===== src/rtl/game_countdown_if.sv =====
// Control/status bundle between a game controller and the countdown timer.
interface game_countdown_if;
    logic       state;
    logic       pause;
    logic       sec_tick;
    logic       half_tick;
    logic       bonus;
    logic [3:0] sec_tens;
    logic [3:0] sec_ones;
    logic       running;
    logic       warning;
    logic       blink;
    logic       time_up;
    logic       timeout;

    // Controller side: drives game level and tick pulses, observes the timer.
    modport master (
        output state, pause, sec_tick, half_tick, bonus,
        input  sec_tens, sec_ones, running, warning, blink, time_up, timeout
    );

    // Timer side.
    modport slave (
        input  state, pause, sec_tick, half_tick, bonus,
        output sec_tens, sec_ones, running, warning, blink, time_up, timeout
    );
endinterface


===== src/rtl/game_countdown.sv =====
// Game countdown timer: 0..99 s binary counter with BCD readout, pause,
// bonus time extension, low-time warning/blink and expiry signalling.
module game_countdown #(
    parameter int unsigned START_SEC = 60,
    parameter int unsigned WARN_SEC  = 10,
    parameter int unsigned BONUS_SEC = 5
) (
    input logic             clk,
    input logic             rst,
    game_countdown_if.slave bus
);
    localparam int unsigned CNT_W = 7;
    localparam int unsigned SUM_W = 8;
    localparam logic [CNT_W-1:0] START_V = CNT_W'(START_SEC);
    localparam logic [CNT_W-1:0] WARN_V  = CNT_W'(WARN_SEC);
    localparam logic [SUM_W-1:0] BONUS_V = SUM_W'(BONUS_SEC);
    localparam logic [SUM_W-1:0] MAX_V   = SUM_W'(99);

    typedef enum logic [1:0] {S_IDLE, S_RUN, S_PAUSE, S_DONE} fsm_t;

    fsm_t             fsm_q, fsm_d;
    logic [CNT_W-1:0] cnt_q, cnt_d;
    logic [SUM_W-1:0] sum;
    logic             blink_q, blink_d;
    logic             time_up_q, time_up_d;
    logic             warn_c;

    // State, count and registered flags.
    always_ff @(posedge clk) begin
        if (rst) begin
            fsm_q     <= S_IDLE;
            cnt_q     <= START_V;
            blink_q   <= 1'b0;
            time_up_q <= 1'b0;
        end else begin
            fsm_q     <= fsm_d;
            cnt_q     <= cnt_d;
            blink_q   <= blink_d;
            time_up_q <= time_up_d;
        end
    end

    // Next state and count; bonus is added before the tick so a combined
    // pulse at cnt==1 never expires, and the result saturates at 99.
    always_comb begin
        fsm_d = fsm_q;
        cnt_d = cnt_q;
        sum   = SUM_W'(cnt_q);
        if (!bus.state) begin
            fsm_d = S_IDLE;
            cnt_d = START_V;
        end else begin
            case (fsm_q)
                S_IDLE: begin
                    cnt_d = START_V;
                    fsm_d = S_RUN;
                end
                S_RUN: begin
                    if (bus.pause) begin
                        fsm_d = S_PAUSE;
                    end else begin
                        if (bus.bonus)
                            sum = sum + BONUS_V;
                        if (bus.sec_tick && (sum != '0))
                            sum = sum - SUM_W'(1);
                        if (sum > MAX_V)
                            sum = MAX_V;
                        cnt_d = CNT_W'(sum);
                        if (sum == '0)
                            fsm_d = S_DONE;
                    end
                end
                S_PAUSE: begin
                    if (!bus.pause)
                        fsm_d = S_RUN;
                end
                S_DONE: begin
                    cnt_d = '0;
                end
                default: begin
                    fsm_d = S_IDLE;
                    cnt_d = START_V;
                end
            endcase
        end
    end

    // Status outputs, BCD decode and next values of the registered flags.
    always_comb begin
        warn_c       = ((fsm_q == S_RUN) || (fsm_q == S_PAUSE)) &&
                       (cnt_q <= WARN_V) && (cnt_q != '0);
        bus.sec_tens = 4'(cnt_q / CNT_W'(10));
        bus.sec_ones = 4'(cnt_q % CNT_W'(10));
        bus.running  = (fsm_q == S_RUN);
        bus.warning  = warn_c;
        bus.timeout  = (fsm_q == S_DONE);
        bus.blink    = blink_q;
        bus.time_up  = time_up_q;

        time_up_d = (fsm_d == S_DONE) && (fsm_q != S_DONE);
        blink_d   = 1'b0;
        if ((fsm_q == S_RUN) && warn_c)
            blink_d = blink_q ^ bus.half_tick;
        else if (fsm_q == S_PAUSE)
            blink_d = blink_q;
    end
endmodule


===== src/flat_wrapper.sv =====
// flat-port wrapper written by rule: the top's interface ports become plain ports
module game_countdown_flat 
#(
    parameter int unsigned START_SEC = 60,
    parameter int unsigned WARN_SEC  = 10,
    parameter int unsigned BONUS_SEC = 5
)
  (clk, rst, bus_state, bus_pause, bus_sec_tick, bus_half_tick, bus_bonus, bus_sec_tens, bus_sec_ones, bus_running, bus_warning, bus_blink, bus_time_up, bus_timeout);
  game_countdown_if bus_i ();
  input logic clk;
  input logic rst;
  input wire logic [$bits(bus_i.state)-1:0] bus_state;
  input wire logic [$bits(bus_i.pause)-1:0] bus_pause;
  input wire logic [$bits(bus_i.sec_tick)-1:0] bus_sec_tick;
  input wire logic [$bits(bus_i.half_tick)-1:0] bus_half_tick;
  input wire logic [$bits(bus_i.bonus)-1:0] bus_bonus;
  output wire logic [$bits(bus_i.sec_tens)-1:0] bus_sec_tens;
  output wire logic [$bits(bus_i.sec_ones)-1:0] bus_sec_ones;
  output wire logic [$bits(bus_i.running)-1:0] bus_running;
  output wire logic [$bits(bus_i.warning)-1:0] bus_warning;
  output wire logic [$bits(bus_i.blink)-1:0] bus_blink;
  output wire logic [$bits(bus_i.time_up)-1:0] bus_time_up;
  output wire logic [$bits(bus_i.timeout)-1:0] bus_timeout;
  assign bus_i.state = bus_state;
  assign bus_i.pause = bus_pause;
  assign bus_i.sec_tick = bus_sec_tick;
  assign bus_i.half_tick = bus_half_tick;
  assign bus_i.bonus = bus_bonus;
  assign bus_sec_tens = bus_i.sec_tens;
  assign bus_sec_ones = bus_i.sec_ones;
  assign bus_running = bus_i.running;
  assign bus_warning = bus_i.warning;
  assign bus_blink = bus_i.blink;
  assign bus_time_up = bus_i.time_up;
  assign bus_timeout = bus_i.timeout;
  game_countdown #(.START_SEC(START_SEC), .WARN_SEC(WARN_SEC), .BONUS_SEC(BONUS_SEC)) u_core (.clk(clk), .rst(rst), .bus(bus_i));
endmodule

===== config.mk =====
export PLATFORM = ihp-sg13g2
export DESIGN_NAME = game_countdown_flat
export DESIGN_NICKNAME = d
export VERILOG_FILES = /design/src/rtl/game_countdown_if.sv /design/src/rtl/game_countdown.sv /design/src/flat_wrapper.sv
export SDC_FILE = /design/constraint.sdc
export NUM_CORES = 1
export LEC_CHECK = 0
export BUFFER_PORTS_ARGS = -buffer_cell sg13g2_buf_4
export CAP_MARGIN = 20
export CORE_MARGIN = 20
export CORE_UTILIZATION = 40
export CTS_BUF_LIST = sg13g2_buf_16
export DETAILED_ROUTE_END_ITERATION = 10
export GPL_ROUTABILITY_DRIVEN = 0
export GPL_TIMING_DRIVEN = 0
export PLACE_DENSITY = 0.55
export SLEW_MARGIN = 20
export SYNTH_ARGS = -nofsm -noshare
export SYNTH_HDL_FRONTEND = slang
export SYNTH_SLANG_ARGS = --single-unit

===== constraint.sdc =====
create_clock -name clk -period 1.6 [get_ports clk]
set_input_delay 0.48 -clock clk [delete_from_list [all_inputs] [get_ports clk]]
set_output_delay 0.48 -clock clk [all_outputs]
set_load 0.1 [all_outputs]

===== ihp-sg13g2_excerpts/config.mk =====
# Some lines of ihp-sg13g2/config.mk
# A value set with ?= is a default, which the design's own settings replace.
export DONT_USE_CELLS += \
sg13g2_lgcp_1 \
sg13g2_sighold \
sg13g2_slgcp_1 \
sg13g2_dfrbp_2
export MIN_ROUTING_LAYER    ?= Metal2
export MAX_ROUTING_LAYER    ?= Metal5

===== ihp-sg13g2_excerpts/tech.lef =====
# Some lines of ihp-sg13g2/lef/sg13g2_tech.lef
LAYER Metal2
  TYPE ROUTING ;
  DIRECTION VERTICAL ;
  PITCH 0.48 ;
  WIDTH 0.20 ;
END Metal2
LAYER Metal3
  TYPE ROUTING ;
  DIRECTION HORIZONTAL ;
  PITCH 0.42 ;
  WIDTH 0.20 ;
END Metal3
LAYER Metal4
  TYPE ROUTING ;
  DIRECTION VERTICAL ;
  PITCH 0.48 ;
  WIDTH 0.20 ;
END Metal4
LAYER Metal5
  TYPE ROUTING ;
  DIRECTION HORIZONTAL ;
  PITCH 0.42 ;
  WIDTH 0.20 ;
END Metal5
# Some lines of ihp-sg13g2/lef/sg13g2_stdcell.lef
SITE CoreSite
  CLASS CORE ;
  SIZE 0.48 BY 3.78 ;
END CoreSite

===== ihp-sg13g2_excerpts/setRC.tcl =====
# Some lines of ihp-sg13g2/setRC.tcl
# kohm/um and pF/um, for estimates until the routed wires are extracted.
set_layer_rc -layer Metal2 -resistance 2.53519E-03 -capacitance 1.69121E-04
set_layer_rc -layer Metal3 -resistance 1.54329E-03 -capacitance 1.82832E-04
set_layer_rc -layer Metal4 -resistance 6.31424E-04 -capacitance 1.66454E-04
set_layer_rc -layer Metal5 -resistance 6.84051E-04 -capacitance 8.57431E-05
set_wire_rc -signal -resistance 2.07259E-03 -capacitance 1.73072E-04
set_wire_rc -clock -resistance 2.48603E-03 -capacitance 1.44812E-04

===== ihp-sg13g2_excerpts/cells.lib =====
/* Parts of the Liberty data used for synthesis and timing (excerpt, values as in the source).
   Cells: for some kinds of gate, the type with the most instances after synthesis. Some cells of
   the worst setup path after synthesis are included. Some of that path's arcs have their delay
   table, in full. Further tables are examples, with their first few index points only. Everything
   else is left out. */
/* ihp-sg13g2/lib/sg13g2_stdcell_typ_1p20V_25C.lib */
library (sg13g2_stdcell_typ_1p20V_25C) {
  delay_model : table_lookup;
  capacitive_load_unit (1,pf);
  leakage_power_unit : "1pW";
  time_unit : "1ns";
  voltage_unit : "1V";
  nom_temperature : 25;
  nom_voltage : 1.2;
  operating_conditions (sg13g2_stdcell_typ_1p20V_25C) {
    process : 1;
    temperature : 25;
    voltage : 1.2;
  }
  power_lut_template (POWER_7x7ds1) {
    variable_1 : input_transition_time;
    variable_2 : total_output_net_capacitance;
  }
  lu_table_template (TIMING_DELAY_7x7ds1) {
    variable_1 : input_net_transition;
    variable_2 : total_output_net_capacitance;
  }
  cell (sg13g2_a21oi_1) {
    area : 9.072;
    cell_leakage_power : 114.477;
    pin (Y) {
      direction : "output";
      function : "!((A1*A2)+B1)";
      max_capacitance : 0.3;
      internal_power () {
        related_pin : "B1";
        rise_power (POWER_7x7ds1) {
          index_1 ("0.0186, 0.0966");
          index_2 ("0.001, 0.0234, 0.039");
          values ( \
            "0.00220478, 0.00264468, 0.0026041", \
            "0.00214634, 0.00240001, 0.00244723" \
          );
        }
      }
    }
    pin (A1) {
      direction : "input";
      capacitance : 0.00301392;
    }
    pin (A2) {
      direction : "input";
      capacitance : 0.00304949;
    }
    pin (B1) {
      direction : "input";
      capacitance : 0.00287829;
    }
  }
  cell (sg13g2_and2_1) {
    area : 9.072;
    pin (X) {
      direction : "output";
      function : "(A*B)";
      max_capacitance : 0.3;
      timing () {
        related_pin : "B";
        timing_sense : positive_unate;
        timing_type : combinational;
        cell_rise (TIMING_DELAY_7x7ds1) {
          index_1 ("0.0186, 0.0966, 0.174, 0.3294, 0.6408, 1.263, 2.5074");
          index_2 ("0.001, 0.0234, 0.039, 0.0648, 0.108, 0.18, 0.3");
          values ( \
            "0.0708644, 0.139707, 0.183297, 0.254913, 0.374553, 0.573992, 0.906072", \
            "0.101782, 0.171414, 0.21506, 0.286705, 0.406499, 0.60576, 0.938076", \
            "0.12286, 0.19369, 0.237393, 0.309169, 0.428788, 0.628273, 0.960245", \
            "0.153264, 0.226618, 0.270243, 0.341977, 0.461873, 0.661303, 0.993491", \
            "0.194895, 0.275986, 0.319144, 0.390797, 0.510158, 0.709518, 1.04161", \
            "0.249501, 0.343695, 0.388548, 0.460117, 0.57928, 0.778562, 1.11102", \
            "0.321032, 0.436225, 0.485923, 0.559083, 0.679413, 0.879465, 1.2122" \
          );
        }
      }
    }
    pin (A) {
      direction : "input";
      capacitance : 0.00254256;
    }
    pin (B) {
      direction : "input";
      capacitance : 0.00253612;
    }
  }
  cell (sg13g2_nor2_1) {
    area : 7.2576;
    cell_leakage_power : 82.9235;
    pin (Y) {
      direction : "output";
      function : "!(A+B)";
      max_capacitance : 0.3;
    }
    pin (A) {
      direction : "input";
      capacitance : 0.00304068;
    }
    pin (B) {
      direction : "input";
      capacitance : 0.00291906;
    }
  }
  cell (sg13g2_nor2b_1) {
    area : 9.072;
    pin (Y) {
      direction : "output";
      function : "!(A+!B_N)";
      max_capacitance : 0.3;
      timing () {
        related_pin : "B_N";
        timing_sense : positive_unate;
        timing_type : combinational;
        cell_rise (TIMING_DELAY_7x7ds1) {
          index_1 ("0.0186, 0.0966, 0.174, 0.3294, 0.6408, 1.263, 2.5074");
          index_2 ("0.001, 0.0234, 0.039, 0.0648, 0.108, 0.18, 0.3");
          values ( \
            "0.0718906, 0.203199, 0.292994, 0.441362, 0.689935, 1.10338, 1.79305", \
            "0.105429, 0.236985, 0.327056, 0.475574, 0.724119, 1.13847, 1.82787", \
            "0.126989, 0.258726, 0.348764, 0.49739, 0.746092, 1.15988, 1.85035", \
            "0.15766, 0.290193, 0.380441, 0.529099, 0.777586, 1.19165, 1.88131", \
            "0.199678, 0.335331, 0.425212, 0.574097, 0.822785, 1.23694, 1.92687", \
            "0.257633, 0.399417, 0.489182, 0.638048, 0.887326, 1.3009, 1.99071", \
            "0.33249, 0.488753, 0.578974, 0.728364, 0.977157, 1.39116, 2.08124" \
          );
        }
      }
    }
    pin (A) {
      direction : "input";
      capacitance : 0.00292348;
    }
    pin (B_N) {
      direction : "input";
      capacitance : 0.00226593;
    }
  }
  cell (sg13g2_o21ai_1) {
    area : 9.072;
    cell_leakage_power : 126.64;
    pin (Y) {
      direction : "output";
      function : "!((A1+A2)*B1)";
      max_capacitance : 0.3;
      internal_power () {
        related_pin : "B1";
        rise_power (POWER_7x7ds1) {
          index_1 ("0.0186, 0.0966, 0.174");
          index_2 ("0.001, 0.0234");
          values ( \
            "0.00172614, 0.00224959", \
            "0.00156982, 0.00200902", \
            "0.00172095, 0.00186158" \
          );
        }
      }
    }
    pin (A1) {
      direction : "input";
      capacitance : 0.00337155;
    }
    pin (A2) {
      direction : "input";
      capacitance : 0.0033406;
    }
    pin (B1) {
      direction : "input";
      capacitance : 0.00320963;
    }
  }
  cell (sg13g2_or3_1) {
    area : 12.7008;
    pin (X) {
      direction : "output";
      function : "(A+B+C)";
      max_capacitance : 0.3;
      timing () {
        related_pin : "B";
        timing_sense : positive_unate;
        timing_type : combinational;
        cell_rise (TIMING_DELAY_7x7ds1) {
          index_1 ("0.0186, 0.0966, 0.174, 0.3294, 0.6408, 1.263, 2.5074");
          index_2 ("0.001, 0.0234, 0.039, 0.0648, 0.108, 0.18, 0.3");
          values ( \
            "0.0619402, 0.128653, 0.172164, 0.243598, 0.363272, 0.562185, 0.893444", \
            "0.100845, 0.168181, 0.211721, 0.283231, 0.402853, 0.602032, 0.933461", \
            "0.126526, 0.195142, 0.23864, 0.310164, 0.429851, 0.628781, 0.960133", \
            "0.163857, 0.234807, 0.278529, 0.349822, 0.469597, 0.668609, 0.99984", \
            "0.215214, 0.293916, 0.336869, 0.407926, 0.527219, 0.72569, 1.05838", \
            "0.282335, 0.375686, 0.420568, 0.491051, 0.610327, 0.807465, 1.13818", \
            "0.368748, 0.485311, 0.533065, 0.603755, 0.722969, 0.921257, 1.25198" \
          );
        }
      }
    }
    pin (A) {
      direction : "input";
      capacitance : 0.00259423;
    }
    pin (B) {
      direction : "input";
      capacitance : 0.00252763;
    }
    pin (C) {
      direction : "input";
      capacitance : 0.00240308;
    }
  }
}

[Yosys cells after proc, flatten, opt, wreduce, memory -nomap -nowiden]
Index checks and enable logic that the tools add are counted.
Word-level totals
  bits in registers: 11
  bits of input ports: 7
  output and inout port bits: 13
  logic and storage cells: 53
Cells by class
  add/subtract/negate cells: 2
  divide/modulo/power cells: 2
  order comparisons: 2
  equal/unequal tests: 7
  multiplexer cells: 21
  bitwise gates (word level): 2
  reductions and logical operators: 13
Operator list (number)
  $mux W8: 12
  $pmux W7 S3: 1
  $add A7 B3 Y8 const B: 1
  $gt A8 B7 Y1 const B: 1
  $logic_not A8 Y1: 1
  $mux W2: 4
  $reduce_bool A8 Y1: 1
  $sub A8 B1 Y8 const B: 1
  $div A7 B4 Y7 const B: 1
  $le A7 B4 Y1 const B: 1
  $mod A7 B4 Y7 const B: 1
  $mux W7: 1
  $reduce_bool A7 Y1: 1
  $eq A2 B2 Y1 const B: 3
  $ne A2 B2 Y1 const B: 3
  $pmux W2 S3: 1
  $logic_and A1 B1 Y1: 5
  $reduce_bool A3 Y1: 1
  $eq A2 B1 Y1 const B: 1
  $logic_not A2 Y1: 1
  $mux W1: 2
  $reduce_and A2 Y1: 1
  $reduce_or A2 Y1: 1
  $logic_or A1 B1 Y1: 1
  other kinds (2): 2

[Longest topological paths before layout]
  depth after elaboration: 23
  depth in mapped cells: 8
  gate-level depth less buffers: 6

[Worst setup path before layout]
OpenSTA, ideal clock, no wires.
  kind: register to output
  start point: register u_core.cnt_q[4]
  end point: output bus_sec_ones[1]
  data arrival time: 1.901 ns
  required time: 1.120 ns
  path slack: -0.781 ns
  cell stages (with the launch flop): 8
  path buffers: 1
  cell sequence: dfrbpq_1 -> buf_2 -> nor2b_1 -> and2_1 -> nand2_1 -> a21oi_1 -> or3_1 -> xor2_1
On the way
  longest elaborated chain between the ends: 1
Ends and longest elaborated chain
  start: declaration: RTL line game_countdown.sv:22  | logic [CNT_W-1:0] cnt_q, cnt_d;
  start signal: assignment: RTL line game_countdown.sv:37  | cnt_q <= cnt_d;
  $mod A7 B4 Y7: RTL line game_countdown.sv:93  | bus.sec_ones = 4'(cnt_q % CNT_W'(10));
  end: declaration: RTL line flat_wrapper.sv:18  | output wire logic [$bits(bus_i.sec_ones)-1:0] bus_sec_ones;
Every way passes these cells.

[Final worst setup path]
  start point: register u_core.cnt_q[2]
  end point: output bus_sec_tens[0]
On the way
  longest elaborated chain between the ends: 1
Ends and longest elaborated chain
  $div A7 B4 Y7: RTL line game_countdown.sv:92  | bus.sec_tens = 4'(cnt_q / CNT_W'(10));
  end: declaration: RTL line flat_wrapper.sv:17  | output wire logic [$bits(bus_i.sec_tens)-1:0] bus_sec_tens;
Every way passes these cells.

[Use of the excerpt's cells after synthesis]
Cells by type
  a21oi_1: number 29, total area 263.1 µm²
  nor2_1: number 25, total area 181.4 µm²
  o21ai_1: number 22, total area 199.6 µm²
  and2_1: number 11, total area 99.8 µm²
  nor2b_1: number 8, total area 72.6 µm²
  or3_1: number 4, total area 50.8 µm²
  other types (27): number 147, total area 1959.2 µm²
  total: number 246, total area 2826.5 µm²

[Cell delays on the worst setup path before layout]
OpenSTA, ideal clock, no wires.
Launch
  kind: register to output
  launch clock arrival: 0.0000 ns
Arc by arc
  dfrbpq_1: timing arc CLK -> Q, edges rise -> rise, slew at the input 0.0000 ns, fanout 3, load 0.0113 pF, arc delay 0.1773 ns
  buf_2: timing arc A -> X, edges rise -> rise, slew at the input 0.0566 ns, fanout 10, load 0.0303 pF, arc delay 0.1195 ns
  nor2b_1: timing arc B_N -> Y, edges rise -> rise, slew at the input 0.0727 ns, fanout 6, load 0.0175 pF, arc delay 0.1922 ns
  and2_1: timing arc B -> X, edges rise -> rise, slew at the input 0.1612 ns, fanout 2, load 0.0062 pF, arc delay 0.1359 ns
  nand2_1: timing arc B -> Y, edges rise -> fall, slew at the input 0.0423 ns, fanout 1, load 0.0030 pF, arc delay 0.0514 ns
  a21oi_1: timing arc A1 -> Y, edges fall -> rise, slew at the input 0.0465 ns, fanout 1, load 0.0026 pF, arc delay 0.0655 ns
  or3_1: timing arc B -> X, edges rise -> rise, slew at the input 0.0609 ns, fanout 2, load 0.1052 pF, arc delay 0.3770 ns
  xor2_1: timing arc B -> X, edges rise -> rise, slew at the input 0.4317 ns, fanout 1, load 0.1000 pF, arc delay 0.7827 ns
At the end point
  data arrival time: 1.9015 ns
  required time: 1.1200 ns
  path slack: -0.7815 ns

==> summary.md <==
| Metric | Value |
|---|---|
| Status | `complete, but fails checks` |
| Failing checks | `setup timing` |
| Initial drt markers | `207` |
| Synthesized area | `2827 um^2` |
| Gr usage total | `7.061%` |
| I/O pin count | `20` |
| Routed len/inst | `26.14 um` |
| Hold Path Class | `flop to flop` |
| Fmax | `571.1 MHz` |
| Hpwl dp | `5908 um` |
| Syn Inst Count | `246` |
| Cell total after placement | `295` |
| Final hold slack | `0.3240 ns` |
| Number of global-route vias before repair | `2,045` |
| Share of cells above drive strength 1 | `29.14%` |
| DRT Pass-1 Iters | `4` |
| Final hold viol count | `0` |
| Vias/cell | `6.454` |
| Skew final | `0.0005276 ns` |
| Worst EP required | `1.12 ns` |
| Fin crit share | `109.4%` |
| CTS Buf Count | `3` |
| Ys Warns | `1` |
| R2R Path Start | `u_core.cnt_q[3]` |
| Peak VDD IR | `1.545 mV` |
| Post-route insts no fill | `350` |
| Worst setup margin | `-0.1509 ns` |
| Final WL | `9150 um` |
| Max FO, Critical Path | `6` |
| H-tree lvl count | `1` |
| Area Overhead vs Synth | `71.95%` |
| Max Cap Viol | `0` |
| Die Span Y | `124.1 um` |
| Global-route wire length before repair | `12,970 um` |
| Via count | `2,259` |
| Endpoints failing setup | `9` |
| Avg Cell Area, Syn | `11.49 um^2` |
| Worst hold path depth | `2` |
| Crit path DAT | `1.27 ns` |
| Slew headroom | `89.25%` |
| Max Buffers Root-to-Sink | `2` |
| Tap cells | `0` |
| CP delay by family, top | `buffers and inverters` |
| Buf+Inv Stages, Crit Path | `5` |
| Initial antenna violation count | `0` |
| CTS tree | `built` |
| Remaining Overflow, GRT | `0` |
| NumNets Final | `358` |
| Worst Setup SP | `u_core.cnt_q[2]` |
| DRC | `0` |
| Yosys top cell by area | `dfrbpq_1` |
| Sequential-to-total area share from yosys stat | `19.06%` |
| Die X | `124.1 um` |
| Least-Margin Pin Slew | `0.2695 ns` |
| RSZ-0062 raised after global routing | `true` |
| Routed Antenna Nets | `0` |
| CP endpoint kind | `primary output` |
| Yosys top cell area share | `19.06%` |
| Clock-pin slew on the worst setup and hold paths | `0.02 ns` |
| CP Class | `flop to primary output` |
| Pwr Density | `185.6 nW/um^2` |
| Critical path depth | `10` |
| Max-fanout violation count | `0` |
| Port bufs | `19` |
| Post-synth cell types | `33` |
| Synth area leaders | `dfrbpq_1 19%, a21oi_1 9.3%, o21ai_1 7.1%` |
| Cell mode on critical path | `buf_8` |
| Starting Density | `42.64%` |
| Reg2Reg Depth | `9` |
| Row cnt | `21` |
| CP max stage cell | `dfrbpq_2` |
| Clk root buf | `buf_16` |
| Diode count | `0` |
| Die area | `15,390 um^2` |
| Highest cell delay on the worst timing path | `0.19 ns` |
| Synth Register Bits | `11` |
| Leakage Power | `163.8 nW` |
| Largest net degree at the start of global routing | `9` |
| Crit path cell chain | `buf_8 > buf_1 > nor2b_2 > nor2_1 > o21ai_1 > a21oi_1 > or3_2 > buf_2 > buf_8 > buf_16` |
| CTS sink cnt | `11` |
| Startpoint Class | `flop` |
| Min-Delay Startpoint | `u_core.bus.blink` |
| Slew Limit Fails | `0` |
| Clock Latency Late Sink | `0.12 ns` |
| Commonest non-fill, non-tap cell in the layout | `buf_1` |
| Min cycle time layout | `1.751 ns` |
| Core footprint | `6630 um^2` |
| Most frequent cells in the layout | `50 x buf_1, 25 x buf_8, 23 x a21oi_1, 22 x o21ai_1, 21 x nor2_1` |
==> cells in the mapped netlist <==
library cell / count
a21o_1: 10
a22oi_1: 8
inv_1: 12
nor2b_1: 8
buf_2: 3
or2_1: 1
nand3_1: 10
xor2_1: 1
buf_8: 3
nand2_1: 20
a221oi_1: 11
or3_1: 4
buf_1: 12
mux2_1: 2
buf_4: 1
nand4_1: 2
and3_1: 3
nand2b_1: 9
tiehi: 1
o21ai_1: 22
nor2_1: 25
and2_1: 11
dfrbpq_1: 11
and4_1: 2
xnor2_1: 2
or4_1: 1
a21o_2: 1
nor4_2: 2
nor3_2: 2
nand3b_1: 2
a21oi_1: 29
nor3_1: 8
nor4_1: 7
==> flip-flops by register name (all words and copies together) (netlist names) <==
name / cells
u_core.bus.blink: 1
u_core.bus.time_up: 1
u_core.cnt_q: 7
u_core.fsm_q: 2
==> per-layer routing <==
layer   wire (um)  GRT usage (%)  vias to the layer above
Metal1          -              -                     1095
Metal2       4848          19.33                     1051
Metal3       3542          10.03                      113
Metal4        759        0.09074                        0
Metal5          0              0                        -
==> power breakdown <==
part / total (W) / switching [W] / internal, W
Sequential: 0.000366 / 0.00000139 / 0.000364
Clock: 0.000359 / 0.0000839 / 0.000274
Combinational: 0.000178 / 0.0000933 / 0.0000845
==> area by class of cell <==
type,count,area [um^2]
fillers,301,1769
inverters,12,88.91
multi-input cells,203,2141
clock buffers,3,136.1
flip-flops and latches,11,549.8
tie cells,11,79.83
repair buffers,92,1484
plain buffers,17,375.6
clock inverters,1,5.443
==> final timing paths <==
| kind | to | slack, ns |
|---|---|---|
| setup / recovery | bus_sec_tens[0] | -0.15 |
| hold / removal | u_core.bus.blink | 0.32 |
| setup reg to reg | u_core.bus.time_up | -0.01 |
| hold reg to reg | u_core.bus.blink | 0.32 |
==> cell families (layout without fill, tap and decap cells) <==
| logic type | count (synthesis) | after routing | share of synthesized area (%) |
|---|---|---|---|
| xor gates and xnor gates | 3 | 3 | 1.541 |
| buffers and inverters | 31 | 125 | 9.372 |
| AOI/OAI and AO/OA | 81 | 81 | 30.10 |
| DFF | 11 | 11 | 19.06 |
| and+or+nand+nor | 117 | 117 | 38.39 |
| muxes | 2 | 2 | 1.284 |
| other | 1 | 11 | 0.2568 |
==> worst reg2reg max path, delay by kind of cell, from the launching register on <==
kind | cells | stage delay (ns)
AND/OR/NAND/NOR | 5 | 0.91
AO/OA/AOI/OAI | 1 | 0.14
flip-flops | 1 | 0.20
buffers and inverters | 3 | 0.23
==> what timing repair did <==
item / in CTS / in global routing
endpoints found under the setup margin: 12 / 14
setup buffers: 24 / 35
hold endpoints to repair: 0 / 0
pin swaps: 17 / 30
resized for setup: 70 / 50
hold buffers: 0 / 0
==> stage by stage <==
stage               total power, W  worst slack (ns)  cell area, um^2  util (%)  setup TNS (ns)
detailed placement       0.0004937           -0.4273             3467     52.30          -3.495
floorplan                0.0004559           -0.4886             3046         -         -0.8964
CTS                      0.0008718           -0.1514             4264     64.31         -0.4501
finish                   0.0009020           -0.1509             4861     73.32         -0.5183
global route             0.0009276           -0.2113             4861     73.32          -1.300
global placement         0.0004918           -0.1072             3322     50.11         -0.4982
(Power assumes the default switching activity.)
